===== config.mk =====
export PLATFORM = asap7
export DESIGN_NAME = seq_shift_add_multiplier
export DESIGN_NICKNAME = d
export VERILOG_FILES = /design/src/rtl/seq_shift_add_multiplier.sv
export SDC_FILE = /design/constraint.sdc
export NUM_CORES = 1
export LEC_CHECK = 0
export BUFFER_PORTS_ARGS = -buffer_cell BUFx4_ASAP7_75t_R
export CAP_MARGIN = 0
export CORE_MARGIN = 2
export CORE_UTILIZATION = 45
export CORNER = TC
export CTS_CLUSTER_DIAMETER = 30
export CTS_CLUSTER_SIZE = 14
export DETAILED_ROUTE_END_ITERATION = 10
export PLACE_DENSITY = 0.69
export SYNTH_ARGS = -nofsm -noshare
export SYNTH_HDL_FRONTEND = slang
export SYNTH_SLANG_ARGS = --single-unit
export TNS_END_PERCENT = 50

===== constraint.sdc =====
# times in ps, capacitances in fF
create_clock -name clock -period 365 [get_ports clock]
set_clock_uncertainty 10 [all_clocks]
set_input_delay 0 -clock clock [delete_from_list [all_inputs] [get_ports clock]]
set_output_delay 0 -clock clock [all_outputs]
set_load 10 [all_outputs]

===== src/rtl/seq_shift_add_multiplier.sv =====
// Sequential shift-add multiplier with start/ready request and valid/ready result handshakes.
// WIDTH-bit operands, 2*WIDTH-bit product {HI,LO}, one add/shift step per clock.
// Optional signed mode (magnitude multiply plus final negation) is enabled by defining SIGNED_MODE_EN.
module seq_shift_add_multiplier #(
  parameter int unsigned WIDTH = 8
) (
  input  logic               clock,
  input  logic               reset,
  input  logic               start,
  input  logic [WIDTH-1:0]   multiplicand,
  input  logic [WIDTH-1:0]   multiplier,
  input  logic               signed_op,
  input  logic               abort,
  output logic               start_ready,
  output logic               busy,
  output logic               result_valid,
  input  logic               result_ready,
  output logic [2*WIDTH-1:0] product
);

  localparam int unsigned CNT_W = $clog2(WIDTH + 1);

`ifdef SIGNED_MODE_EN
  typedef enum logic [1:0] {IDLE = 2'd0, CALC = 2'd1, FIX = 2'd2, DONE = 2'd3} state_t;
`else
  typedef enum logic [1:0] {IDLE = 2'd0, CALC = 2'd1, DONE = 2'd3} state_t;
`endif

  state_t           state, state_nxt;
  logic [WIDTH-1:0] hi, lo, mcand;
  logic [WIDTH-1:0] hi_nxt, lo_nxt, mcand_nxt;
  logic [CNT_W-1:0] count, count_nxt;
  logic [WIDTH:0]   sum_c;
  logic [WIDTH-1:0] a_load_c, b_load_c;

`ifdef SIGNED_MODE_EN
  logic neg, neg_nxt, neg_load_c;

  // Signed requests load operand magnitudes; -2^(WIDTH-1) maps onto its own bit pattern as an unsigned magnitude.
  always_comb begin
    a_load_c   = multiplicand;
    b_load_c   = multiplier;
    neg_load_c = 1'b0;
    if (signed_op) begin
      if (multiplicand[WIDTH-1]) a_load_c = WIDTH'(-multiplicand);
      if (multiplier[WIDTH-1])   b_load_c = WIDTH'(-multiplier);
      neg_load_c = multiplicand[WIDTH-1] ^ multiplier[WIDTH-1];
    end
  end
`else
  logic unused_signed_op;

  // Unsigned-only build: operands pass straight through, signed_op has no effect.
  assign a_load_c         = multiplicand;
  assign b_load_c         = multiplier;
  assign unused_signed_op = signed_op;
`endif

  // WIDTH+1-bit partial-sum adder; the carry becomes the new HI MSB.
  assign sum_c = {1'b0, hi} + {1'b0, mcand};

  // Product is the HI/LO register pair itself.
  assign product = {hi, lo};

  // Next-state and datapath update.
  always_comb begin
    state_nxt = state;
    hi_nxt    = hi;
    lo_nxt    = lo;
    mcand_nxt = mcand;
    count_nxt = count;
`ifdef SIGNED_MODE_EN
    neg_nxt   = neg;
`endif
    case (state)
      IDLE: begin
        if (start) begin
          hi_nxt    = '0;
          lo_nxt    = b_load_c;
          mcand_nxt = a_load_c;
          count_nxt = CNT_W'(WIDTH);
`ifdef SIGNED_MODE_EN
          neg_nxt   = neg_load_c;
`endif
          state_nxt = CALC;
        end
      end
      CALC: begin
        if (abort) begin
          state_nxt = IDLE;
        end else begin
          if (lo[0]) {hi_nxt, lo_nxt} = {sum_c, lo[WIDTH-1:1]};
          else       {hi_nxt, lo_nxt} = {1'b0, hi, lo[WIDTH-1:1]};
          count_nxt = count - CNT_W'(1);
          if (count == CNT_W'(1)) begin
`ifdef SIGNED_MODE_EN
            state_nxt = neg ? FIX : DONE;
`else
            state_nxt = DONE;
`endif
          end
        end
      end
`ifdef SIGNED_MODE_EN
      FIX: begin
        if (abort) begin
          state_nxt = IDLE;
        end else begin
          {hi_nxt, lo_nxt} = (2*WIDTH)'(-{hi, lo});
          state_nxt        = DONE;
        end
      end
`endif
      DONE: begin
        if (result_ready) state_nxt = IDLE;
      end
      default: state_nxt = IDLE;
    endcase
  end

  // State, datapath and registered handshake outputs.
  always_ff @(posedge clock) begin
    if (!reset) begin
      state        <= IDLE;
      hi           <= '0;
      lo           <= '0;
      mcand        <= '0;
      count        <= '0;
`ifdef SIGNED_MODE_EN
      neg          <= 1'b0;
`endif
      start_ready  <= 1'b1;
      busy         <= 1'b0;
      result_valid <= 1'b0;
    end else begin
      state        <= state_nxt;
      hi           <= hi_nxt;
      lo           <= lo_nxt;
      mcand        <= mcand_nxt;
      count        <= count_nxt;
`ifdef SIGNED_MODE_EN
      neg          <= neg_nxt;
      busy         <= (state_nxt == CALC) || (state_nxt == FIX);
`else
      busy         <= (state_nxt == CALC);
`endif
      start_ready  <= (state_nxt == IDLE);
      result_valid <= (state_nxt == DONE);
    end
  end

endmodule


==> results by group, run 1 <==
Worst setup path
  • Flop2flop setup slack: ~47 ps
  • Critical path endpoint category: register
  • Required time at the worst-slack endpoint: between 400 and 500 ps
  • Critical path data arrival time: 359 ps
  • Beginning of the worst register-to-register path: hi[0]$_SDFFE_PN0P_
  • Maximum fanout encountered on the critical timing path: 5
  • Startpoint types: register
  • Setup CP Type: reg2reg
  • Critical path launch point: hi[0]$_SDFFE_PN0P_

Floorplanning
  • Area of the core region: about 55 um^2
  • Die H: about 12 um
  • Placement row count: 27
  • Initial Util: 0.478
  • Floorplan die area: approximately 140 um^2
  • Die width: roughly 12 um
  • Num ports: 41

Yosys
  • Share of the yosys chip area belonging to registers: 0.354
  • Simple-gate area share of the yosys netlist: 0.204
  • Post-synthesis share of cell area spent on full adders, half adders and majority gates: 0.0227
  • Share of synthesized registers carrying an async set or reset: 0
  • Post-synth design cell area: roughly 26 um^2
  • Xor and xnor area share after synthesis: 0.0742
  • Largest family of logic cells by synthesized area: compound AO/OA/AOI/OAI gates
  • Area fraction in compound gates after synthesis: 0.268
  • Synthesized netlist cell count: 202
  • Number of nets produced by synthesis: approximately 230
  • Most instantiated flip-flop cell in the synthesis netlist: DFFHQNx1_ASAP7_75t_R
  • Warnings, synthesis: 1
  • Synth unique cells: 30
  • Post-Synthesis Mean Instance Area: roughly 0.13 um^2
  • Synthesis-stage register bit count: 32

Timing
  • Setup violators final: 0
  • Fin Setup TNS: 0 ps
  • Final number of max-transition violations: 0
  • Crit path time final: 318 ps
  • RSZ-0062 raised after global routing: false
  • Achievable clock frequency: 3150 MHz
  • Fin. Hold Viols: 0
  • Ratio of final minimum period to clock period: 0.871
  • Worst-case headroom to the max-slew limit: 0.576
  • Hold slack final: about 2.8 ps
  • Slew at the pin with the worst max-slew slack: about 140 ps

Cells and area
  • Cell area after layout: 34.8 um^2
  • Fraction of layout cells with a size suffix above 1: 0.511
  • Synth-to-Final Area Change: 32.1%
  • Diodes inserted: 0
  • Layout Nets: 302

Clock tree
  • Clock tree from TritonCTS: done
  • Inserted Clock Buffers: 5
  • Number of sinks on the clock net: 32
  • Clock-pin slew on the worst setup and hold paths: about 34 ps
  • Post-CTS resize count: 0
  • Clock latency of the later-clocked register in the worst-skew pair: around 53 ps
  • Maximum count of clock buffers along a single path: 2
  • H-tree depth: 2
  • Root buf cell: BUFx2_ASAP7_75t_R

Route
  • Count of nets left with antenna violations after detail routing: 0
  • Post-DR wirelength/cell: approximately 1.7 um
  • Via-per-instance ratio: between 6 and 7
  • Initial DRC Count: 55
  • DRC violations left: 0
  • Total wirelength of the detailed-routed design: 575 um
  • Total via count after detailed routing: 2097
  • DRT Pass-1 Iters: 4

Place
  • Number of buffers added on ports: 39
  • HPWL after detailed placement: a little over 400 um
  • Instance area at placement: about 31 um^2
  • Final GP Congestion: 0.540

Min path
  • HP Start: multiplier[5]
  • Worst min-delay path class: in2reg

Flow run
  • Max Cap Violations: 0

Global route
  • Number of global-route vias before repair: between 2000 and 2500
  • Largest net degree at the start of global routing: 17
  • Wire length of the first global-routing pass: 963 um
  • Total routing resource utilization after global routing: 0.0544
  • Global route total overflow: 0

Power and ir drop
  • Leak Pwr: between 0.03 and 0.04 uW
  • Power density over the cells: 7550 nW/um^2
  • Worst IR Drop VDD: 0.00153 V

Outcome
  • Outcome: finished, final reports clean
==> metrics by stage <==
stage / util / std cells / power [uW] / worst slack, ps
finish: 0.631 / 334 / 263 / 47.2
global placement: 0.568 / 288 / 193 / 53.4
CTS: 0.629 / 332 / 263 / 47.4
detailed placement: 0.568 / 288 / 193 / 51.7
floorplan: - / 202 / 178 / 17.9
global route: 0.631 / 334 / 271 / 40.0
==> cells in the mapped netlist, drive strengths merged (6+ instances only) <==
cell type,count,area (um^2)
AOI211,7,1.22
AND3,7,0.612
NAND2,21,1.84
DFFHQN,32,9.33
AND2,9,0.787
AO32,6,0.700
OR3,9,0.787
INV,25,1.09
AOI21,6,0.700
NOR2,6,0.525
AO21,7,0.612
BUF,11,0.933
OA211,21,2.45
XNOR2,9,1.47
==> final timing paths <==
path,endpoint,depth (start not counted)
max reg2reg,hi[3]$_SDFFE_PN0P_,8
max,hi[3]$_SDFFE_PN0P_,8
min,lo[5]$_SDFFE_PN0P_,5
min reg2reg,lo[6]$_SDFFE_PN0P_,1
==> cell usage in the layout (no fill, tap or decap) <==
| cell | instances |
|---|---|
| INVx1_ASAP7_75t_R | 25 |
| BUFx4_ASAP7_75t_R | 39 |
| AO221x1_ASAP7_75t_R | 1 |
| OR2x2_ASAP7_75t_R | 4 |
| OA222x2_ASAP7_75t_R | 2 |
| OR4x1_ASAP7_75t_R | 1 |
| AND3x1_ASAP7_75t_R | 7 |
| OR3x1_ASAP7_75t_R | 9 |
| MAJx2_ASAP7_75t_R | 3 |
| OR5x1_ASAP7_75t_R | 1 |
| OA21x2_ASAP7_75t_R | 5 |
| AOI211x1_ASAP7_75t_R | 7 |
| FAx1_ASAP7_75t_R | 1 |
| OAI21x1_ASAP7_75t_R | 2 |
| AND2x2_ASAP7_75t_R | 9 |
| AO21x1_ASAP7_75t_R | 7 |
| AO22x1_ASAP7_75t_R | 1 |
| XOR2x2_ASAP7_75t_R | 3 |
| NAND2x1_ASAP7_75t_R | 21 |
| BUFx10_ASAP7_75t_R | 1 |
| AO32x1_ASAP7_75t_R | 6 |
| AOI21x1_ASAP7_75t_R | 6 |
| XNOR2x1_ASAP7_75t_R | 2 |
| INVx3_ASAP7_75t_R | 1 |
| DFFHQNx1_ASAP7_75t_R | 32 |
| BUFx3_ASAP7_75t_R | 4 |
| OA211x2_ASAP7_75t_R | 21 |
| NOR2x1_ASAP7_75t_R | 6 |
| XNOR2x2_ASAP7_75t_R | 7 |
| NOR3x1_ASAP7_75t_R | 1 |
| BUFx2_ASAP7_75t_R | 44 |
| AND4x1_ASAP7_75t_R | 1 |
==> flip-flops by register name, summed over array words and instances (netlist names) <==
name          cells
mcand             8
busy              1
start_ready       1
lo                8
count             4
result_valid      1
hi                8
state             1
==> per-layer routing <==
| layer | up-vias | GRT usage | share of wire | wire (um) |
|---|---|---|---|---|
| M2 | 1114 | 0.114 | 0.37 | 214 |
| M5 | 0 | 0.0241 | 0.050 | 29 |
| M6 | 0 | 0 | 0 | 0 |
| M1 | 852 | - | - | - |
| M4 | 34 | 0.0170 | 0.080 | 46 |
| M3 | 97 | 0.109 | 0.49 | 284 |
| M7 | - | 0 | 0 | 0 |
==> where the power goes <==
group          switching, uW  internal [uW]
logic                   38.0           37.0
clock network           37.2           29.1
registers               8.93            112
==> cell families (layout without fill, tap and decap cells) <==
logic type               after synthesis  in the layout
XOR/XNOR                              12             12
flip-flops                            32             32
AO/OA/AOI/OAI                         58             58
AND/OR/NAND/NOR                       60             60
buffers and inverters                 36            114
adder cells (fa/ha/maj)                4              4
==> repair_timing <==
item | 4_1_cts | 5_1_grt
setup buffers | 0 | 0
hold buffers | 36 | 2
endpoints found under the hold margin | 27 | 2
==> worst max-delay path: stages, from the launching register on <==
cell,delay (ps)
DFFHQNx1_ASAP7_75t_R,75
NOR2x1_ASAP7_75t_R,22
FAx1_ASAP7_75t_R,29
MAJx2_ASAP7_75t_R,37
OA21x2_ASAP7_75t_R,25
XOR2x2_ASAP7_75t_R,32
AND2x2_ASAP7_75t_R,20
XNOR2x2_ASAP7_75t_R,34
AO32x1_ASAP7_75t_R,31
==> cell type report <==
| cell class | instances | area, um^2 |
|---|---|---|
| sequential | 32 | 9.33 |
| multi-input combinational | 134 | 15.0 |
| tap | 54 | 1.57 |
| clock buffer | 7 | 0.642 |
| fill | 311 | 20.3 |
| inverter | 25 | 1.09 |
| timing repair buffer | 81 | 7.10 |
| clock inverter | 1 | 0.0729 |
Power figures use the tool's default switching activity.
==> run 2: changes to the inputs <==
- CORE_UTILIZATION: 45 -> 40
- PLACE_DENSITY: 0.69 -> default
==> run 2 against run 1 <==
Effect of this change:
- design area rose by 0.63%
- clock power fell by 5.3%
- combinational power barely moved
- count of clock-buffer cells in the layout did not move
- via count rose by 1.6%
- final cell count rose by 1.8%
- first-iteration DRC count rose by 47%
- non-clock buffer count rose by 2
- fmax fell by 0.59%
- routed wire length rose by 1.0%
- sequential share of layout area fell by 0.17 points
- largest cell class unchanged
==> results by group, run 2 (synthesis gave the netlist of run 1 again) <==
Clock tree
  • Number of sinks on the clock net: 32 (unchanged)
  • Clock tree from TritonCTS: done
  • Root buf cell: BUFx2_ASAP7_75t_R
  • Maximum count of clock buffers along a single path: 2 (unchanged)
  • Hold-fix buffers, CTS: 36 (unchanged)
  • Clock-pin slew on the worst setup and hold paths: 35 ps (about the same)
  • Inserted Clock Buffers: 5 (unchanged)
  • Post-CTS setup repair buffer count: 0 (unchanged)
  • Post-CTS resize count: 0 (unchanged)
  • Clock latency of the later-clocked register in the worst-skew pair: 53 ps (about the same)
  • H-tree depth: 2 (unchanged)

Floorplanning
  • Die H: 12.1 um (+4.0%)
  • Floorplan die area: 147 um^2 (+8.1%)
  • Num ports: 41 (unchanged)
  • Die width: 12.1 um (+4.0%)
  • Initial Util: 0.418 (-0.0599)
  • Placement row count: 29 (+7.4%)
  • Area of the core region: 63.0 um^2 (+14%)

Route
  • DR WL M4: 43 um (-6.5%)
  • Total wirelength of the detailed-routed design: 581 um (+1.0%)
  • Total via count after detailed routing: 2131 (+1.6%)
  • DRC violations left: 0 (unchanged)
  • DRT Pass-1 Iters: 2 (-2)
  • Post-route M2 wirelength: 231 um (+7.9%)
  • Count of nets left with antenna violations after detail routing: 0 (unchanged)
  • Total length of routed M3 wires: 269 um (-5.3%)
  • Via-per-instance ratio: 6.27 (-0.17%)
  • Initial DRC Count: 81 (+47%)
  • Post-DR wirelength/cell: 1.71 um (-0.74%)

Cells and area
  • Synth-to-Final Area Change: 32.9%
  • Top Registers: hi (8), lo (8), mcand (8)
  • Layout Nets: 304 (+0.66%)
  • Most common library cell in the layout ignoring fill and taps: BUFx2_ASAP7_75t_R
  • # fillers: 342 (+10%)
  • Diodes inserted: 0 (unchanged)
  • Non-filler instance count after layout: 340 (+1.8%)
  • Most used cells in the layout excluding fill and tap cells: BUFx2_ASAP7_75t_R (45), BUFx4_ASAP7_75t_R (39), DFFHQNx1_ASAP7_75t_R (32)
  • Fraction of layout cells with a size suffix above 1: 0.514 (+0.00347)

Timing
  • Slew at the pin with the worst max-slew slack: 138 ps (+2.19 ps)
  • Ratio of final minimum period to clock period: 0.876 (+0.00513)
  • Worst-case headroom to the max-slew limit: 0.570 (-0.00684)
  • Setup violators final: 0 (unchanged)
  • Fin Setup TNS: 0 ps (unchanged)
  • RSZ-0062 raised after global routing: false
  • Achievable clock frequency: 3130 MHz (-0.59%)
  • Fin. Hold Viols: 0 (unchanged)
  • Crit path time final: 320 ps (+1.87 ps)
  • Final number of max-transition violations: 0 (unchanged)

Worst setup path
  • Setup CP Type: reg2reg
  • Critical path endpoint category: register
  • Worst r2r path cells: 8 (unchanged)
  • Maximum fanout encountered on the critical timing path: 5 (unchanged)
  • Critical path data arrival time: 358 ps (about the same)
  • Startpoint types: register
  • Required time at the worst-slack endpoint: 404 ps (-2 ps)

Min path
  • Worst Hold Depth: 5 (unchanged)
  • Worst min-delay path class: in2reg

Global route
  • Largest net degree at the start of global routing: 17 (unchanged)
  • Global route total overflow: 0 (unchanged)
  • Number of global-route vias before repair: 2026 (-2.6%)
  • Total routing resource utilization after global routing: 0.0485 (-0.00595)
  • Wire length of the first global-routing pass: 945 um (-1.9%)

Flow run
  • Max Cap Violations: 0 (unchanged)

Power and ir drop
  • Worst IR Drop VDD: 0.00174 V (+14%)
  • Power density over the cells: 7400 nW/um^2 (-2.0%)
  • Leak Pwr: 0.0314 uW (about the same)

Place
  • Number of buffers added on ports: 39 (unchanged)
  • Post-placement cell count: 292 (+1.4%)
  • HPWL after detailed placement: 417 um (+0.51%)
  • Final GP Congestion: 0.539 (-0.26%)

Outcome
  • Outcome: finished, final reports clean
[run 2: critical path, cell delays in order (launching register included)]
cell and delay (ps):
DFFHQNx1_ASAP7_75t_R 76, NOR2x1_ASAP7_75t_R 22, FAx1_ASAP7_75t_R 29, MAJx2_ASAP7_75t_R 37, OA21x2_ASAP7_75t_R 25, XOR2x2_ASAP7_75t_R 32
AND2x2_ASAP7_75t_R 20, XNOR2x2_ASAP7_75t_R 34, AO32x1_ASAP7_75t_R 31
[run 2: layout make-up]
cell class,count,area [um^2],share of cell area
inverters,25,1.09,0.0312
well taps,58,1.69,0.0483
multi-input cells,134,15.0,0.428
clock inverters,1,0.0729,0.00208
flip-flops and latches,32,9.33,0.266
clock buffers,7,0.598,0.0171
repair buffers,83,7.25,0.207
[run 2: power by group]
part	switching, uW	total, uW	internal [uW]	leakage, uW
Sequential	8.44	121	112	0.00718
Combinational	38.3	75.3	37.0	0.0235
Clock	37.8	62.8	25.0	0.000691
[run 2: final timing paths]
kind | startpoint | endpoint | slack [ps]
setup / recovery | mcand[0]$_SDFFE_PN0P_ | hi[3]$_SDFFE_PN0P_ | 45
hold / removal | multiplier[0] | lo[0]$_SDFFE_PN0P_ | 2
setup reg to reg | mcand[0]$_SDFFE_PN0P_ | hi[3]$_SDFFE_PN0P_ | 45
hold reg to reg | lo[5]$_SDFFE_PN0P_ | lo[5]$_SDFFE_PN0P_ | 51
[run 2: per-layer routing]
layer,vias to the layer above,track usage,part of all wire
M1,856,-,-
M2,1147,0.103,0.40
M3,95,0.0933,0.46
M4,33,0.0193,0.074
M5,0,0.0209,0.062
M6,0,0,0
M7,-,0,0
[run 2: stage by stage]
step                power [uW]  instance area, um^2  hold WS (ps)  setup WS [ps]   util
global placement           193                 31.4          33.2           53.7  0.499
floorplan                  178                 26.3          1.27           17.9      -
global route               267                 35.0          1.17           37.5  0.556
detailed placement         193                 31.4          33.4           51.2  0.499
CTS                        260                 34.7         0.426           45.5  0.551
finish                     259                 35.0          1.87           45.4  0.556
==> run 3: changes to the inputs <==
- ABC_AREA: default -> 1
==> run 3 against run 2 <==
Effect of this change:
- die area rose by 4.8%
- synthesized area rose by 7.2%
- sequential share of layout area fell by 1.1 points
- highest routed layer unchanged
- first-iteration DRC count fell by 42%
- setup slack improved by 0.30 ps
- critical endpoint is now lo[7]$_SDFFE_PN0P_
- utilization fell by 1.4 points
- count of clock-buffer cells in the layout did not move
==> results by group, run 3 <==
Route
  • Post-DR wirelength/cell: 1.70 um (-0.31%)
  • DR WL M4: 38 um (-12%)
  • Total wirelength of the detailed-routed design: 615 um (+5.9%)
  • DRC violations left: 0 (unchanged)
  • Total length of routed M3 wires: 294 um (+9.3%)
  • DRT Pass-1 Iters: 4 (+2)
  • Post-route M2 wirelength: 241 um (+4.3%)
  • Count of nets left with antenna violations after detail routing: 0 (unchanged)
  • Initial DRC Count: 47 (-42%)
  • Via-per-instance ratio: 6.08 (-3.0%)
  • Total via count after detailed routing: 2195 (+3.0%)
  • Max Used Layer: M5

Yosys
  • Synth unique cells: 34 (+13%)
  • Area fraction of the dominant cell type after synthesis: 0.330 (-0.0239)
  • Biggest area contributors in the synthesized netlist: DFFHQNx1_ASAP7_75t_R (33%), OA21x2_ASAP7_75t_R (9.4%), NAND2x1_ASAP7_75t_R (5.9%)
  • Share of the yosys chip area belonging to registers: 0.330 (-0.0239)
  • Most used standard cells in the synthesized netlist: INVx1_ASAP7_75t_R (33), DFFHQNx1_ASAP7_75t_R (32), OA21x2_ASAP7_75t_R (26)
  • Cell accounting for the most synthesized area: DFFHQNx1_ASAP7_75t_R
  • Synthesis-stage register bit count: 32 (unchanged)
  • Warnings, synthesis: 1 (unchanged)
  • Synthesized netlist cell count: 227 (+12%)
  • Cell with the most instances after synthesis: INVx1_ASAP7_75t_R
  • Most instantiated flip-flop cell in the synthesis netlist: DFFHQNx1_ASAP7_75t_R
  • Share of synthesized registers carrying an async set or reset: 0 (unchanged)
  • Post-Synthesis Mean Instance Area: 0.124 um^2 (-4.6%)
  • Post-synth design cell area: 28.3 um^2 (+7.2%)
  • Number of nets produced by synthesis: 250 (+11%)

Worst setup path
  • Number of gates on the worst path with buffers counted: 9 (+1)
  • Maximum fanout encountered on the critical timing path: 11 (+6)
  • Critical-path cell with the highest stage delay: DFFHQNx1_ASAP7_75t_R
  • Setup CP Type: reg2reg
  • Critical path data arrival time: 352 ps (-6 ps)
  • Worst path most repeated cell: NOR2x2_ASAP7_75t_R
  • Crit path buf inv count: 4 (+4)
  • Startpoint types: register
  • Required time at the worst-slack endpoint: 398 ps (-6 ps)
  • Critical-path cell list: INVx6 > NOR2x2 > NAND2x2 > INVx5 > NOR2x2 > BUFx3 > AO22x1 > OA21x2 > BUFx2
  • Critical path endpoint category: register
  • Maximum cell stage delay along the critical path: 91 ps (+15 ps)
  • Kind of cell with the highest combined delay on the critical path: flip-flops
  • Worst r2r path cells: 9 (+1)

Power and ir drop
  • Proportion of power drawn by the clock network: 0.251 (+0.008)
  • Net switching share of the total power: 0.326 (about the same)
  • Switching power: 87.1 uW (+3.0%)
  • Worst IR Drop VDD: 0.00152 V (-12%)
  • Internal Dissipation: 180 uW (+3.1%)
  • Power density over the cells: 7310 nW/um^2 (-1.2%)
  • Sequential group share of total power: 0.447 (-0.020)
  • Leak Pwr: 0.0337 uW (+7.4%)
  • Logic gate share of total power: 0.302 (+0.011)

Cells and area
  • Top Registers: hi (8), lo (8), mcand (8)
  • Synth-to-Final Area Change: 29.3%
  • Footprint of the flip-flops and latches: 9.33 um^2 (unchanged)
  • # fillers: 402 (+18%)
  • Most used cells in the layout excluding fill and tap cells: BUFx2_ASAP7_75t_R (41), BUFx4_ASAP7_75t_R (39), INVx1_ASAP7_75t_R (33)
  • Multi-input logic area: 16.2 um^2 (+8.3%)
  • Cell area after layout: 36.5 um^2 (+4.3%)
  • Fraction of layout cells with a size suffix above 1: 0.508 (-0.00588)
  • Most common library cell in the layout ignoring fill and taps: BUFx2_ASAP7_75t_R
  • Layout Nets: 323 (+6.3%)
  • Diodes inserted: 0 (unchanged)

Min path
  • Worst min-delay path class: in2reg
  • Worst Hold Depth: 5 (unchanged)

Timing
  • Final number of max-transition violations: 0 (unchanged)
  • Crit path time final: 319 ps (-0.303 ps)
  • Achievable clock frequency: 3130 MHz (about the same)
  • Setup violators final: 0 (unchanged)
  • Fin Setup TNS: 0 ps (unchanged)
  • Fin. Hold Viols: 0 (unchanged)
  • Slew at the pin with the worst max-slew slack: 111 ps (-26.4 ps)
  • Ratio of final minimum period to clock period: 0.875 (about the same)
  • Worst-case headroom to the max-slew limit: 0.652 (+0.0825)
  • RSZ-0062 raised after global routing: false

Place
  • Final GP Congestion: 0.533 (-1.1%)
  • Number of buffers added on ports: 39 (unchanged)
  • HPWL after detailed placement: 443 um (+6.1%)
  • Instance area at placement: 33.3 um^2 (+5.8%)

Floorplanning
  • Die H: 12.4 um (+2.4%)
  • Die width: 12.4 um (+2.4%)
  • Placement row count: 30 (+3.4%)
  • Area of the core region: 67.4 um^2 (+6.9%)
  • Initial Util: 0.419 (+0.00129)
  • Num ports: 41 (unchanged)
  • Floorplan die area: 154 um^2 (+4.8%)

Clock tree
  • Maximum count of clock buffers along a single path: 2 (unchanged)
  • H-tree depth: 2 (unchanged)
  • Clock-pin slew on the worst setup and hold paths: 32 ps (-3 ps)
  • Clock latency of the later-clocked register in the worst-skew pair: 52 ps (about the same)
  • Inserted Clock Buffers: 5 (unchanged)
  • Post-CTS setup repair buffer count: 0 (unchanged)
  • Hold-fix buffers, CTS: 35 (-2.8%)
  • Clock tree from TritonCTS: done
  • Number of sinks on the clock net: 32 (unchanged)
  • Post-CTS resize count: 0 (unchanged)
  • Root buf cell: BUFx2_ASAP7_75t_R

Global route
  • Largest net degree at the start of global routing: 20 (+3)
  • Total routing resource utilization after global routing: 0.0494 (+0.000960)
  • Wire length of the first global-routing pass: 977 um (+3.4%)
  • Global route total overflow: 0 (unchanged)
  • Number of global-route vias before repair: 2065 (+1.9%)

Flow run
  • Max Cap Violations: 0 (unchanged)

Outcome
  • Outcome: finished, final reports clean
## run 3: metal layers
| layer | vias to the layer above | GRT usage |
|---|---|---|
| M2 | 1161 | 0.108 |
| M7 | - | 0 |
| M6 | 0 | 0 |
| M1 | 897 | - |
| M5 | 0 | 0.0228 |
| M3 | 100 | 0.0982 |
| M4 | 37 | 0.0118 |
## run 3: metrics by stage
| step | utilization | setup WS (ps) | instances | hold WS, ps | total power [uW] |
|---|---|---|---|---|---|
| global route | 0.542 | 34.5 | 361 | 2.42 | 275 |
| global placement | 0.494 | 51.8 | 318 | 24.8 | 198 |
| floorplan | - | 49.8 | 227 | -0.893 | 182 |
| finish | 0.542 | 45.7 | 361 | 2.99 | 267 |
| detailed placement | 0.494 | 51.7 | 318 | 25.0 | 198 |
| CTS | 0.542 | 47.3 | 361 | 2.33 | 268 |
## run 3: layout make-up
cell class              count  area share
multi-input cells         148       0.444
flip-flops and latches     32       0.255
repair buffers             76       0.184
inverters                  37      0.0491
well taps                  60      0.0479
clock buffers               7      0.0176
clock inverters             1     0.00200
## run 3: path summary, 6_finish.rpt
check,startpoint,end,slack [ps]
max,result_valid$_SDFF_PN0_,lo[7]$_SDFFE_PN0P_,46
max reg2reg,result_valid$_SDFF_PN0_,lo[7]$_SDFFE_PN0P_,46
min,result_ready,state[0]$_SDFF_PN0_,3
min reg2reg,lo[3]$_SDFFE_PN0P_,lo[3]$_SDFFE_PN0P_,68
## run 3: power by group through the flow
stage | clock network [uW] | logic (uW) | registers, uW
detailed placement | 0 | 73.8 | 124
finish | 67.1 | 80.5 | 119
global route | 71.1 | 84.0 | 120
global placement | 0 | 73.8 | 124
CTS | 68.0 | 80.9 | 119
floorplan | 0 | 60.3 | 122
## run 3: kinds of logic after synthesis
family	after synthesis	synth area share
compound gates	74	0.298
xor+xnor	13	0.0738
fa+ha+maj	1	0.00722
buf+inv	47	0.0955
flops	32	0.330
simple gates	60	0.196
## run 3: worst register-to-register path: stages (launching register included)
cell                  delay, ps
DFFHQNx1_ASAP7_75t_R         91
INVx6_ASAP7_75t_R            18
NOR2x2_ASAP7_75t_R           18
NAND2x2_ASAP7_75t_R          36
INVx5_ASAP7_75t_R            20
NOR2x2_ASAP7_75t_R           17
BUFx3_ASAP7_75t_R            35
AO22x1_ASAP7_75t_R           28
OA21x2_ASAP7_75t_R           21
BUFx2_ASAP7_75t_R            17
